==> src/rtl/dmem_block_reader_if.sv <==
// Memory-port and word-stream signals shared by the block reader and its peers.
// The master modport is the reader's view; the slave modport is the memory/consumer view.
interface dmem_block_reader_if #(
  parameter int ADDR_W = 11,
  parameter int DATA_W = 16
);
  logic              RdRam;
  logic              WrRam;
  logic [ADDR_W-1:0] Addr;
  logic [DATA_W-1:0] Out_Data;
  logic [DATA_W-1:0] M_Data;
  logic              M_Valid;
  logic              M_Ready;
  logic              M_Last;

  modport master (
    output RdRam, WrRam, Addr, M_Data, M_Valid, M_Last,
    input  Out_Data, M_Ready
  );

  modport slave (
    input  RdRam, WrRam, Addr, M_Data, M_Valid, M_Last,
    output Out_Data, M_Ready
  );
endinterface

==> src/rtl/dmem_block_reader.sv <==
// Read-only master that walks a contiguous range of the data memory and streams
// each word out over valid/ready with a last-word flag.
module dmem_block_reader #(
  parameter int ADDR_W = 11,
  parameter int DATA_W = 16,
  parameter int RD_LAT = 1
) (
  input  logic              clk,
  input  logic              rst_n,
  input  logic              Start,
  input  logic [ADDR_W-1:0] Base_Addr,
  input  logic [ADDR_W:0]   Length,
  output logic              Busy,
  output logic              Done,
  dmem_block_reader_if.master bus
);

  typedef enum logic [2:0] {
    S_IDLE,
    S_ISSUE,
    S_WAIT,
    S_HOLD,
    S_DONE
  } state_t;

  localparam logic [2:0]    LAT_INIT = (RD_LAT == 0) ? 3'd0 : 3'(RD_LAT - 1);
  localparam logic [ADDR_W:0] REM_ONE = (ADDR_W + 1)'(1);

  state_t              state_q;
  logic [ADDR_W-1:0]   curAddr_q;
  logic [ADDR_W:0]     remaining_q;
  logic [2:0]          latCnt_q;
  logic                rdRam_q;
  logic [DATA_W-1:0]   mData_q;
  logic                mValid_q;
  logic                mLast_q;
  logic                busy_q;
  logic                done_q;

  logic [ADDR_W-1:0]   addrInc_d;
  logic [ADDR_W:0]     remDec_d;
  logic                lastWord;

  // Address wraps naturally at 2^ADDR_W, so a full-size transfer touches every word once.
  assign addrInc_d = curAddr_q + ADDR_W'(1);
  assign remDec_d  = remaining_q - REM_ONE;
  assign lastWord  = (remaining_q == REM_ONE);

  always_ff @(posedge clk or negedge rst_n) begin
    if (!rst_n) begin
      state_q     <= S_IDLE;
      curAddr_q   <= '0;
      remaining_q <= '0;
      latCnt_q    <= '0;
      rdRam_q     <= 1'b0;
      mData_q     <= '0;
      mValid_q    <= 1'b0;
      mLast_q     <= 1'b0;
      busy_q      <= 1'b0;
      done_q      <= 1'b0;
    end else begin
      case (state_q)
        S_IDLE: begin
          if (Start) begin
            busy_q <= 1'b1;
            if (Length != '0) begin
              curAddr_q   <= Base_Addr;
              remaining_q <= Length;
              rdRam_q     <= 1'b1;
              state_q     <= S_ISSUE;
            end else begin
              done_q  <= 1'b1;
              state_q <= S_DONE;
            end
          end
        end
        S_ISSUE: begin
          if (RD_LAT == 0) begin
            mData_q  <= bus.Out_Data;
            rdRam_q  <= 1'b0;
            mValid_q <= 1'b1;
            mLast_q  <= lastWord;
            state_q  <= S_HOLD;
          end else begin
            latCnt_q <= LAT_INIT;
            state_q  <= S_WAIT;
          end
        end
        S_WAIT: begin
          if (latCnt_q == '0) begin
            mData_q  <= bus.Out_Data;
            rdRam_q  <= 1'b0;
            mValid_q <= 1'b1;
            mLast_q  <= lastWord;
            state_q  <= S_HOLD;
          end else begin
            latCnt_q <= latCnt_q - 3'd1;
          end
        end
        // M_Valid is always high here, so M_Ready alone completes the handshake.
        S_HOLD: begin
          if (bus.M_Ready) begin
            mValid_q <= 1'b0;
            mLast_q  <= 1'b0;
            if (lastWord) begin
              done_q  <= 1'b1;
              state_q <= S_DONE;
            end else begin
              curAddr_q   <= addrInc_d;
              remaining_q <= remDec_d;
              rdRam_q     <= 1'b1;
              state_q     <= S_ISSUE;
            end
          end
        end
        S_DONE: begin
          done_q  <= 1'b0;
          busy_q  <= 1'b0;
          state_q <= S_IDLE;
        end
        default: state_q <= S_IDLE;
      endcase
    end
  end

  assign bus.RdRam   = rdRam_q;
  assign bus.WrRam   = 1'b0;
  assign bus.Addr    = curAddr_q;
  assign bus.M_Data  = mData_q;
  assign bus.M_Valid = mValid_q;
  assign bus.M_Last  = mLast_q;
  assign Busy        = busy_q;
  assign Done        = done_q;

endmodule

==> src/flat_wrapper.sv <==
// flat-port wrapper written by rule: the top's interface ports become plain ports
module dmem_block_reader_flat 
#(
  parameter int ADDR_W = 11,
  parameter int DATA_W = 16,
  parameter int RD_LAT = 1
)
  (clk, rst_n, Start, Base_Addr, Length, Busy, Done, bus_RdRam, bus_WrRam, bus_Addr, bus_M_Data, bus_M_Valid, bus_M_Last, bus_Out_Data, bus_M_Ready);
  dmem_block_reader_if #(.ADDR_W(ADDR_W), .DATA_W(DATA_W)) bus_i ();
  input  logic clk;
  input  logic rst_n;
  input  logic Start;
  input  logic [ADDR_W-1:0] Base_Addr;
  input  logic [ADDR_W:0] Length;
  output logic Busy;
  output logic Done;
  output wire logic [$bits(bus_i.RdRam)-1:0] bus_RdRam;
  output wire logic [$bits(bus_i.WrRam)-1:0] bus_WrRam;
  output wire logic [$bits(bus_i.Addr)-1:0] bus_Addr;
  output wire logic [$bits(bus_i.M_Data)-1:0] bus_M_Data;
  output wire logic [$bits(bus_i.M_Valid)-1:0] bus_M_Valid;
  output wire logic [$bits(bus_i.M_Last)-1:0] bus_M_Last;
  input wire logic [$bits(bus_i.Out_Data)-1:0] bus_Out_Data;
  input wire logic [$bits(bus_i.M_Ready)-1:0] bus_M_Ready;
  assign bus_RdRam = bus_i.RdRam;
  assign bus_WrRam = bus_i.WrRam;
  assign bus_Addr = bus_i.Addr;
  assign bus_M_Data = bus_i.M_Data;
  assign bus_M_Valid = bus_i.M_Valid;
  assign bus_M_Last = bus_i.M_Last;
  assign bus_i.Out_Data = bus_Out_Data;
  assign bus_i.M_Ready = bus_M_Ready;
  dmem_block_reader #(.ADDR_W(ADDR_W), .DATA_W(DATA_W), .RD_LAT(RD_LAT)) u_core (.clk(clk), .rst_n(rst_n), .Start(Start), .Base_Addr(Base_Addr), .Length(Length), .Busy(Busy), .Done(Done), .bus(bus_i));
endmodule
==> config.mk <==
export PLATFORM = ihp-sg13g2
export DESIGN_NAME = dmem_block_reader_flat
export DESIGN_NICKNAME = d
export VERILOG_FILES = /design/src/rtl/dmem_block_reader_if.sv /design/src/rtl/dmem_block_reader.sv /design/src/flat_wrapper.sv
export SDC_FILE = /design/constraint.sdc
export NUM_CORES = 1
export LEC_CHECK = 0
export BUFFER_PORTS_ARGS = -buffer_cell sg13g2_buf_2
export CORE_MARGIN = 17
export CORE_UTILIZATION = 35
export CTS_BUF_LIST = sg13g2_buf_4 sg13g2_buf_8 sg13g2_buf_16
export DETAILED_ROUTE_END_ITERATION = 12
export PLACE_DENSITY_LB_ADDON = 0.15
export RECOVER_POWER = 100
export SYNTH_ARGS = -nofsm -noshare
export SYNTH_HDL_FRONTEND = slang
export SYNTH_SLANG_ARGS = --single-unit
==> constraint.sdc <==
create_clock -name clk -period 1.5 [get_ports clk]
set_input_delay 0.15 -clock clk [delete_from_list [all_inputs] [get_ports clk]]
set_output_delay 0.15 -clock clk [all_outputs]
set_load 0.02 [all_outputs]
==> impl_metrics.yaml, run 1 <==
status:
  status: "completed"
placed_design:
  routabilityCongestion: 0.504
  dpl_worst_slack_ns: 0.155
  detailedPlacementHpwl_mm: 8.55
  number_of_input_and_output_port_buffers_inserted: 74
synth:
  synthSimpleGateAreaFrac_pct: 19.4
  avgSynthCellArea_um2: 16.8
  synthCells: 294
  synth_largest_type_area_fraction_pct: 49.5
  synth_seq_area_share_pct: 49.5
  synth_top_cell_by_area: "dfrbpq_1"
  synthesis.area_um2: 4950
  synth-compound-area-share_pct: 17.9
  synth_xor_xnor_area_share_pct: 0
  synthesized_netlist_net_count: 337
  synth-seq-cells: 50
  yosysUniqueCellTypes: 30
  netlist_top_cells_area: "dfrbpq_1, o21ai_1, mux2_1, a21oi_1, nor2_1"
  yosys_warnings: 1
  largest_family_of_logic_cells_by_synthesized_area: "simple AND/OR/NAND/NOR gates"
  synth_mux_area_share_pct: 6.60
  synth-main-ff-cell: "dfrbpq_1"
timing:
  final_min_period_over_clock_period_pct: 93.2
  worst-slew-pin-transition_ns: 0.406
  number_of_max_fanout_violations_in_the_final_report: 0
  slew_violations: 0
  setup-tns-final_ns: 0
  max_freq_mhz: 716
  setup_slack_ns: 0.102
  grt_setup_unrepaired: "false"
  maxSlewHeadroom_pct: 83.8
  final_hold_viol_count: 0
  final-setup-viol-count: 0
  final_worst_hold_slack_ns: 0.103
  final.setup_skew_ns: 0.00567
  fin_crit_ns: 1.40
pwr:
  overall_power_consumption_w: 0.00542
  p_leak_nw: 496
  power.ir.vdd_worst_mv: 8.27
  power-per-cell-area_nw_per_um2: 941
cts:
  cts_tree: "done"
  clock_network_latency_to_the_later_pin_of_the_worst_skew_pair_ns: 0.23
  clockBufferDepth: 2
  ctsHoldBuffers: 0
  postCtsSetupBuffers: 0
  clock_sink_count: 50
  worst_setup_hold_path_clk_slew_ns: 0.05
  numCtsBuffers: 9
  clk_root_buffer_cell: "buf_4"
  cts-resized-gates: 0
  cts_h_tree_depth: 3
floorplanning:
  die_width_um: 153
  initial_core_utilization_pct: 36.8
  core-area_um2: 13400
  floorplan.die.height_um: 153
  die_area_um2: 23400
  tap_cells: 0
  num_rows: 30
  top_level_ports: 76
setup_path:
  end_kind: "flip-flop"
  setup.reg_to_reg.worst_slack_ns: 0.10
  crit_chain: "or4_1, nor4_2, buf_1, nand4_1, o21ai_1, a22oi_1"
  crit_slowest_cell: "nor4_2"
  cpPeakStageDelay_ns: 0.34
  timing.critical_path.required_ns: 1.61
  worst_setup_path_start_kind: "flip-flop"
  arrival_ns: 1.51
  timing_worst_setup_path_type: "reg -> reg"
  path_max_fanout: 8
cells_and_area:
  fillers: 877
  register_area_um2: 2450
  area_taken_by_multi_input_logic_gates_um2: 2170
  synthToLayoutAreaGrowth_pct: 16.4
  insertedDiodeCount: 0
  fraction_of_final_layout_cells_sized_beyond_drive_strength_1_pct: 14.8
  nets: 437
  post-route-util_pct: 42.9
drt:
  detail_route.iter0.violations: 79
  drt.antenna.violating_nets: 0
  vias: 2425
  detail_route.wirelength_mm: 10.7
  initial_drt_pass_iterations: 4
  routed_wire_length_per_instance_um: 26.8
  vias_per_cell: 6.09
  post-route-drc-count: 0
global_route:
  grt_use_total_pct: 6.43
  grt_first_pass_wirelength_mm: 17.3
  pin_count_of_the_biggest_net_entering_global_routing: 9
  first_global_vias: 2636
  antenna_found_initial: 0
  grt-ovfl-total: 0
job:
  maxCapViolCount: 0
min_path:
  min_path_type: "in -> reg"
-- area by class of cell --
class                           instances  area share [%]
Clock inverter                          6           0.567
Inverter                               14            1.32
Sequential cell                        50            42.5
Clock buffer                            9            2.27
Multi-Input combinational cell        207            37.7
Timing Repair Buffer                  111            15.5
Tie cell                                1           0.126
-- path summary, 6_finish.rpt --
path | start | end | cells after the start
setup / recovery | u_core.remaining_q[1]$_DFFE_PN0P_ | u_core.remaining_q[11]$_DFFE_PN0P_ | 6
hold / removal | bus_Out_Data[4] | u_core.bus.M_Data[4]$_DFFE_PN0P_ | 2
setup reg to reg | u_core.remaining_q[1]$_DFFE_PN0P_ | u_core.remaining_q[11]$_DFFE_PN0P_ | 6
hold reg to reg | u_core.Busy$_DFFE_PN0P_ | u_core.Busy$_DFFE_PN0P_ | 2
max in group asynchronous | rst_n | u_core.bus.M_Data[14]$_DFFE_PN0P_ | 3
min in group asynchronous | rst_n | u_core.remaining_q[0]$_DFFE_PN0P_ | 1
-- power by group --
part           internal [W]  switching, W
logic              0.000831       0.00119
clock network      0.000233      0.000302
registers           0.00258      0.000291
total               0.00364       0.00178
-- stage by stage --
stage / area (µm²) / instances
after floorplan: 4950 / 294
after global routing: 5760 / 398
after global placement: 5670 / 383
final: 5760 / 398
after detailed placement: 5670 / 383
after CTS: 5830 / 398
-- registers in the layout, summed over array words and instances (netlist names) --
register / flops
u_core.remaining_q: 12
u_core.Busy: 1
u_core.latCnt_q: 3
u_core.bus.M_Data: 16
u_core.bus.Addr: 11
u_core.bus.M_Last: 1
u_core.bus.M_Valid: 1
u_core.bus.RdRam: 1
u_core.Done: 1
u_core.state_q: 3
-- layout by cell type, fill, tap and decap left out, types with 5 or more instances in the layout --
master and count:
and2_1 14, nor4_2 6, buf_2 41, inv_1 20
nor3_1 6, nand3_1 12, a21oi_1 30, a21o_1 5
a22oi_1 12, nor2_1 19, buf_1 68, nand2_1 15
mux2_1 18, buf_4 11, dfrbpq_1 50, o21ai_1 40
nand4_1 9
-- cells in the mapped netlist, types with 3 or more instances --
| master | instances |
|---|---|
| dfrbpq_1 | 50 |
| nor2_1 | 19 |
| buf_2 | 8 |
| buf_1 | 7 |
| nand2_1 | 14 |
| a21o_1 | 5 |
| nand4_1 | 9 |
| inv_1 | 14 |
| nor3_1 | 6 |
| nand3_1 | 12 |
| a22oi_1 | 12 |
| a21oi_1 | 30 |
| buf_4 | 5 |
| nor4_2 | 6 |
| and2_1 | 14 |
| a221oi_1 | 4 |
| and4_1 | 3 |
| mux2_1 | 18 |
| o21ai_1 | 40 |
| nor2b_1 | 4 |
-- kinds of logic (layout without fill, tap and decap cells) --
family                 after synthesis  after routing
and+or+nand+nor                     98             98
muxes                               18             18
DFF                                 50             50
buffers and inverters               36            140
AOI/OAI and AO/OA                   91             91
other                                1              1
-- routing by layer --
layer	wire length [µm]	track usage (%)	share of wire [%]
Metal5	0	0	0
Metal4	61	0	0.57
Metal3	4870	10.6	46
Metal2	5750	15.7	54
-- worst max-delay path: cells and delay by family, from the launching register on --
family                 cells  cell delay [ns]
AND/OR/NAND/NOR            3             0.72
flip-flops                 1             0.23
AO/OA/AOI/OAI              2             0.15
buffers and inverters      1             0.17
(Power assumes the default switching activity.)
==> inputs of run 2 (changes only) <==
--- a/config.mk
+++ b/config.mk
@@ -5,11 +5,11 @@
 export SDC_FILE = /design/constraint.sdc
 export NUM_CORES = 1
 export LEC_CHECK = 0
-export BUFFER_PORTS_ARGS = -buffer_cell sg13g2_buf_2
 export CORE_MARGIN = 17
 export CORE_UTILIZATION = 35
 export CTS_BUF_LIST = sg13g2_buf_4 sg13g2_buf_8 sg13g2_buf_16
 export DETAILED_ROUTE_END_ITERATION = 12
+export DONT_BUFFER_PORTS = 1
 export PLACE_DENSITY_LB_ADDON = 0.15
 export RECOVER_POWER = 100
 export SYNTH_ARGS = -nofsm -noshare
==> run 2 against run 1 <==
Against the previous run: clock power increased by 0.7%; first-iteration DRC count increased by 22%; cell area decreased by 11%; sequential power increased by 9.8%; cell count decreased by 20%; via count decreased by 8.6%; core utilization decreased by 4.9 points; routed wire length decreased by 4.6%.
==> impl_metrics.yaml, run 2 (same netlist as run 1, synthesis figures left out) <==
setup_path:
  critical_path.startpoint: "u_core.state_q[1]$_DFFE_PN0P_"
  path_max_fanout: 8
  timing_worst_setup_path_type: "reg -> reg"
  crit_slowest_cell: "dfrbpq_1"
  timing.critical_path.required_ns: 1.62
  arrival_ns: 1.46
  reg2reg_from: "u_core.state_q[1]$_DFFE_PN0P_"
  critical_path.n_buffers_inverters: 2
  end_kind: "flip-flop"
  critical-path-top-delay-family: "simple AND/OR/NAND/NOR gates"
  crit_chain: "nor2b_1, and2_1, buf_1, buf_2, nand4_1, o21ai_1, a22oi_1"
  cpPeakStageDelay_ns: 0.23
  worst_setup_path_start_kind: "flip-flop"
  setup.reg_to_reg.worst_slack_ns: 0.16
drt:
  detail_route.wirelength_mm: 10.2
  vias: 2216
  drt.antenna.violating_nets: 0
  detail_route.iter0.violations: 96
  initial_drt_pass_iterations: 5
  vias_per_cell: 6.97
  routed_wire_length_per_instance_um: 32.1
  post-route-drc-count: 0
floorplanning:
  die_area_um2: 23400
  initial_core_utilization_pct: 36.8
  floorplan.die.height_um: 153
  core-area_um2: 13400
  num_rows: 30
  die_width_um: 153
  top_level_ports: 76
  tap_cells: 0
pwr:
  intPower_w: 0.00350
  p_leak_nw: 538
  power-per-cell-area_nw_per_um2: 1020
  switching_share_pct: 32.7
  seq_power_share_pct: 60.4
  overall_power_consumption_w: 0.00520
  power.ir.vdd_worst_mv: 5.86
  share_comb_of_total_power_pct: 29.2
  power.clock.fraction_pct: 10.4
  switchingPower_w: 0.00170
placed_design:
  detailedPlacementHpwl_mm: 7.81
  number_of_input_and_output_port_buffers_inserted: 0
  routabilityCongestion: 0.498
cts:
  cts_h_tree_depth: 3
  worst_setup_hold_path_clk_slew_ns: 0.05
  clock_network_latency_to_the_later_pin_of_the_worst_skew_pair_ns: 0.24
  postCtsSetupBuffers: 0
  clockBufferDepth: 2
  clk_root_buffer_cell: "buf_4"
  numCtsBuffers: 9
  clock_sink_count: 50
  cts-resized-gates: 0
  cts_tree: "done"
  ctsHoldBuffers: 0
timing:
  final_hold_viol_count: 0
  setup-tns-final_ns: 0
  max_freq_mhz: 745
  number_of_max_fanout_violations_in_the_final_report: 0
  fin_crit_ns: 1.34
  maxSlewHeadroom_pct: 88.3
  slew_violations: 0
  final-setup-viol-count: 0
  final.setup_skew_ns: 0.00641
  worst-slew-pin-transition_ns: 0.294
  grt_setup_unrepaired: "false"
  final_min_period_over_clock_period_pct: 89.5
global_route:
  grt.busiest_layer: "Metal2"
  grt-ovfl-total: 0
  grtUsagemetal2_pct: 15.0
  pin_count_of_the_biggest_net_entering_global_routing: 51
  grt_first_pass_wirelength_mm: 15.9
  grt.metal4_usage_pct: 0
  grtUsagemetal3_pct: 9.81
  first_global_vias: 2265
  antenna_found_initial: 0
  grt_use_total_pct: 6.06
cells_and_area:
  synthToLayoutAreaGrowth_pct: 3.19
  mostFrequentLayoutCells: "dfrbpq_1, o21ai_1, a21oi_1"
  nets: 357
  insertedDiodeCount: 0
  layout.cells.most_common: "dfrbpq_1"
  largest_register_ff_count: 16
  fraction_of_final_layout_cells_sized_beyond_drive_strength_1_pct: 6.29
job:
  maxCapViolCount: 0
status:
  status: "completed"
min_path:
  min_path_type: "in -> async"
## run 2: changes by cell type in the layout (fill, tap and decap cells not counted), sizes merged
cell         delta
buf            -81
dlygate4sd3     +1
## run 2: per-layer routing
| metal | routed length [µm] | vias up |
|---|---|---|
| Metal3 | 4650 | 27 |
| Metal2 | 5380 | 1051 |
| Metal5 | 0 | - |
| Metal4 | 160 | 0 |
| Metal1 | - | 1138 |
## run 2: worst reg2reg max path, delay by kind of cell (launching register included)
family / cells / stage delay, ns
flops: 1 / 0.23
buf+inv: 2 / 0.34
simple gates: 3 / 0.51
compound gates: 2 / 0.14
## run 2: cell type report
type	count	area [µm²]
timing repair buffer	31	241
multi-input combinational	207	2170
clock buffer	9	131
tie	1	7.26
fill	870	8340
inverter	14	76.2
sequential	50	2450
clock inverter	6	32.7
## run 2: power by group through the flow
| stage | Combinational [W] | Sequential, W | Clock (W) |
|---|---|---|---|
| after floorplan | 0.00129 | 0.00305 | 0 |
| after global placement | 0.00155 | 0.00320 | 0 |
| after detailed placement | 0.00157 | 0.00320 | 0 |
| after CTS | 0.00158 | 0.00317 | 0.000565 |
| after global routing | 0.00173 | 0.00322 | 0.000619 |
| final | 0.00152 | 0.00315 | 0.000540 |
## run 2: worst paths after layout
| kind | to | depth (start not counted) |
|---|---|---|
| setup / recovery | u_core.remaining_q[9]$_DFFE_PN0P_ | 7 |
| hold / removal | u_core.remaining_q[7]$_DFFE_PN0P_ | 0 |
| setup reg to reg | u_core.remaining_q[9]$_DFFE_PN0P_ | 7 |
| hold reg to reg | u_core.remaining_q[11]$_DFFE_PN0P_ | 2 |
| max in group asynchronous | u_core.remaining_q[9]$_DFFE_PN0P_ | 1 |
| min in group clk | u_core.Busy$_DFFE_PN0P_ | 2 |
## run 2: metrics by stage
step	hold slack (ns)	util (%)	cell area, µm²	instances	worst slack (ns)
2_1_floorplan	0.247	-	4950	294	0.358
3_3_place_gp	0.273	36.9	4960	302	0.164
3_5_place_dp	0.267	36.9	4960	302	0.171
4_1_cts	0.0102	38.1	5130	317	0.145
5_1_grt	0.00552	38.0	5110	318	0.0120
6_report	0.0130	38.0	5110	318	0.157
==> inputs of run 3 (changes only) <==
--- a/config.mk
+++ b/config.mk
@@ -6,7 +6,7 @@
 export NUM_CORES = 1
 export LEC_CHECK = 0
 export CORE_MARGIN = 17
-export CORE_UTILIZATION = 35
+export CORE_UTILIZATION = 24
 export CTS_BUF_LIST = sg13g2_buf_4 sg13g2_buf_8 sg13g2_buf_16
 export DETAILED_ROUTE_END_ITERATION = 12
 export DONT_BUFFER_PORTS = 1
==> run 3 against run 2 <==
Against the previous run: core utilization fell by 12 points; via count fell by 0.59%; maximum frequency rose by 2.4%; worst setup slack improved by 0.031 ns; clock skew fell by 0.0017 ns; routed wire length rose by 9.3%; critical endpoint is now u_core.remaining_q[10]$_DFFE_PN0P_; largest power group unchanged.
==> impl_metrics.yaml, run 3 (same netlist as run 1, synthesis figures left out) <==
global_route:
  grt-ovfl-total: 0
  first_global_vias: 2317
  grt_first_pass_wirelength_mm: 16.9
  grt_use_total_pct: 4.86
  antenna_found_initial: 0
  pin_count_of_the_biggest_net_entering_global_routing: 51
min_path:
  min_path_type: "in -> async"
setup_path:
  timing.critical_path.required_ns: 1.54
  critical_path.n_buffers_inverters: 0
  end_kind: "flip-flop"
  crit_chain: "or4_1, nor4_2, and2_1, a21oi_1, o21ai_1"
  timing_worst_setup_path_type: "reg -> reg"
  cpPeakStageDelay_ns: 0.31
  critical-path-top-delay-family: "simple AND/OR/NAND/NOR gates"
  crit_slowest_cell: "nor4_2"
  path_max_fanout: 8
  arrival_ns: 1.35
  worst_setup_path_start_kind: "flip-flop"
timing:
  final_min_period_over_clock_period_pct: 87.5
  fin_crit_ns: 1.31
  slew_violations: 0
  maxSlewHeadroom_pct: 85.5
  setup-tns-final_ns: 0
  final-setup-viol-count: 0
  worst-slew-pin-transition_ns: 0.364
  grt_setup_unrepaired: "false"
  max_freq_mhz: 762
  final_hold_viol_count: 0
  number_of_max_fanout_violations_in_the_final_report: 0
  setup_slack_ns: 0.188
  final.setup_skew_ns: 0.00471
placed_design:
  dpl_worst_slack_ns: 0.181
  routabilityCongestion: 0.492
  number_of_input_and_output_port_buffers_inserted: 0
  detailedPlacementHpwl_mm: 8.43
  post-place-cells: 305
cts:
  clock_sink_count: 50
  clk_root_buffer_cell: "buf_8"
  postCtsSetupBuffers: 0
  ctsHoldBuffers: 0
  cts-resized-gates: 0
  clock_network_latency_to_the_later_pin_of_the_worst_skew_pair_ns: 0.18
  worst_setup_hold_path_clk_slew_ns: 0.03
  cts_h_tree_depth: 3
  cts_tree: "done"
  clockBufferDepth: 2
  numCtsBuffers: 9
drt:
  routed_wire_length_per_instance_um: 34.8
  initial_drt_pass_iterations: 5
  detail_route.iter0.violations: 114
  drt.antenna.violating_nets: 0
  post-route-drc-count: 0
  vias_per_cell: 6.88
  detail_route.wirelength_mm: 11.1
  vias: 2203
cells_and_area:
  mostFrequentLayoutCells: "dfrbpq_1, o21ai_1, a21oi_1, buf_1, inv_1"
  largest_register_ff_count: 16
  layout.cells.most_common: "dfrbpq_1"
  nets: 359
  final_cells: 320
  insertedDiodeCount: 0
  fraction_of_final_layout_cells_sized_beyond_drive_strength_1_pct: 5.94
  fillers: 1380
  synthToLayoutAreaGrowth_pct: 5.50
floorplanning:
  floorplan.die.height_um: 178
  die_area_um2: 31600
  initial_core_utilization_pct: 24.8
  core-area_um2: 20000
  top_level_ports: 76
  tap_cells: 0
  die_width_um: 178
  num_rows: 37
pwr:
  p_leak_nw: 941
  power-per-cell-area_nw_per_um2: 1070
  power.ir.vdd_worst_mv: 12.0
job:
  maxCapViolCount: 0
status:
  status: "completed"
[run 3: worst paths after layout]
| path | slack [ns] | from | cells after the start | to |
|---|---|---|---|---|
| max | 0.19 | u_core.remaining_q[0]$_DFFE_PN0P_ | 5 | u_core.remaining_q[10]$_DFFE_PN0P_ |
| min in group clk | 0.10 | bus_Out_Data[5] | 1 | u_core.bus.M_Data[5]$_DFFE_PN0P_ |
| max in group asynchronous | 1.37 | rst_n | 0 | u_core.bus.M_Data[4]$_DFFE_PN0P_ |
| min reg2reg | 0.31 | u_core.remaining_q[10]$_DFFE_PN0P_ | 2 | u_core.remaining_q[10]$_DFFE_PN0P_ |
| max reg2reg | 0.19 | u_core.remaining_q[0]$_DFFE_PN0P_ | 5 | u_core.remaining_q[10]$_DFFE_PN0P_ |
| min | 0.08 | rst_n | 0 | u_core.remaining_q[5]$_DFFE_PN0P_ |
[run 3: area by class of cell]
type	count	area, µm²	share of cell area [%]
Clock buffer	9	212	4.06
Sequential cell	50	2450	46.9
Clock inverter	6	32.7	0.625
Tie cell	1	7.26	0.139
Timing Repair Buffer	33	274	5.24
Multi-Input combinational cell	207	2170	41.6
Inverter	14	76.2	1.46
[run 3: stage by stage]
step	util [%]	instance area [µm²]	hold WS, ns	total power, W
2_1_floorplan	-	4950	0.247	0.00434
3_3_place_gp	25.0	5000	0.280	0.00484
3_5_place_dp	25.0	5000	0.276	0.00484
4_1_cts	26.2	5250	0.0834	0.00570
5_1_grt	26.1	5220	0.0746	0.00596
6_report	26.1	5220	0.0768	0.00559
[run 3: where the power goes]
group,switching [W],internal [W]
registers,0.000517,0.00259
logic,0.000916,0.000739
clock network,0.000367,0.000455
total,0.00180,0.00378
[run 3: per-layer routing]
| layer | track usage, % | vias up | routed length, µm |
|---|---|---|---|
| Metal3 | 7.99 | 20 | 5120 |
| Metal2 | 11.9 | 1032 | 5930 |
| Metal5 | 0 | - | 0 |
| Metal4 | 0 | 0 | 83 |
| Metal1 | - | 1151 | - |
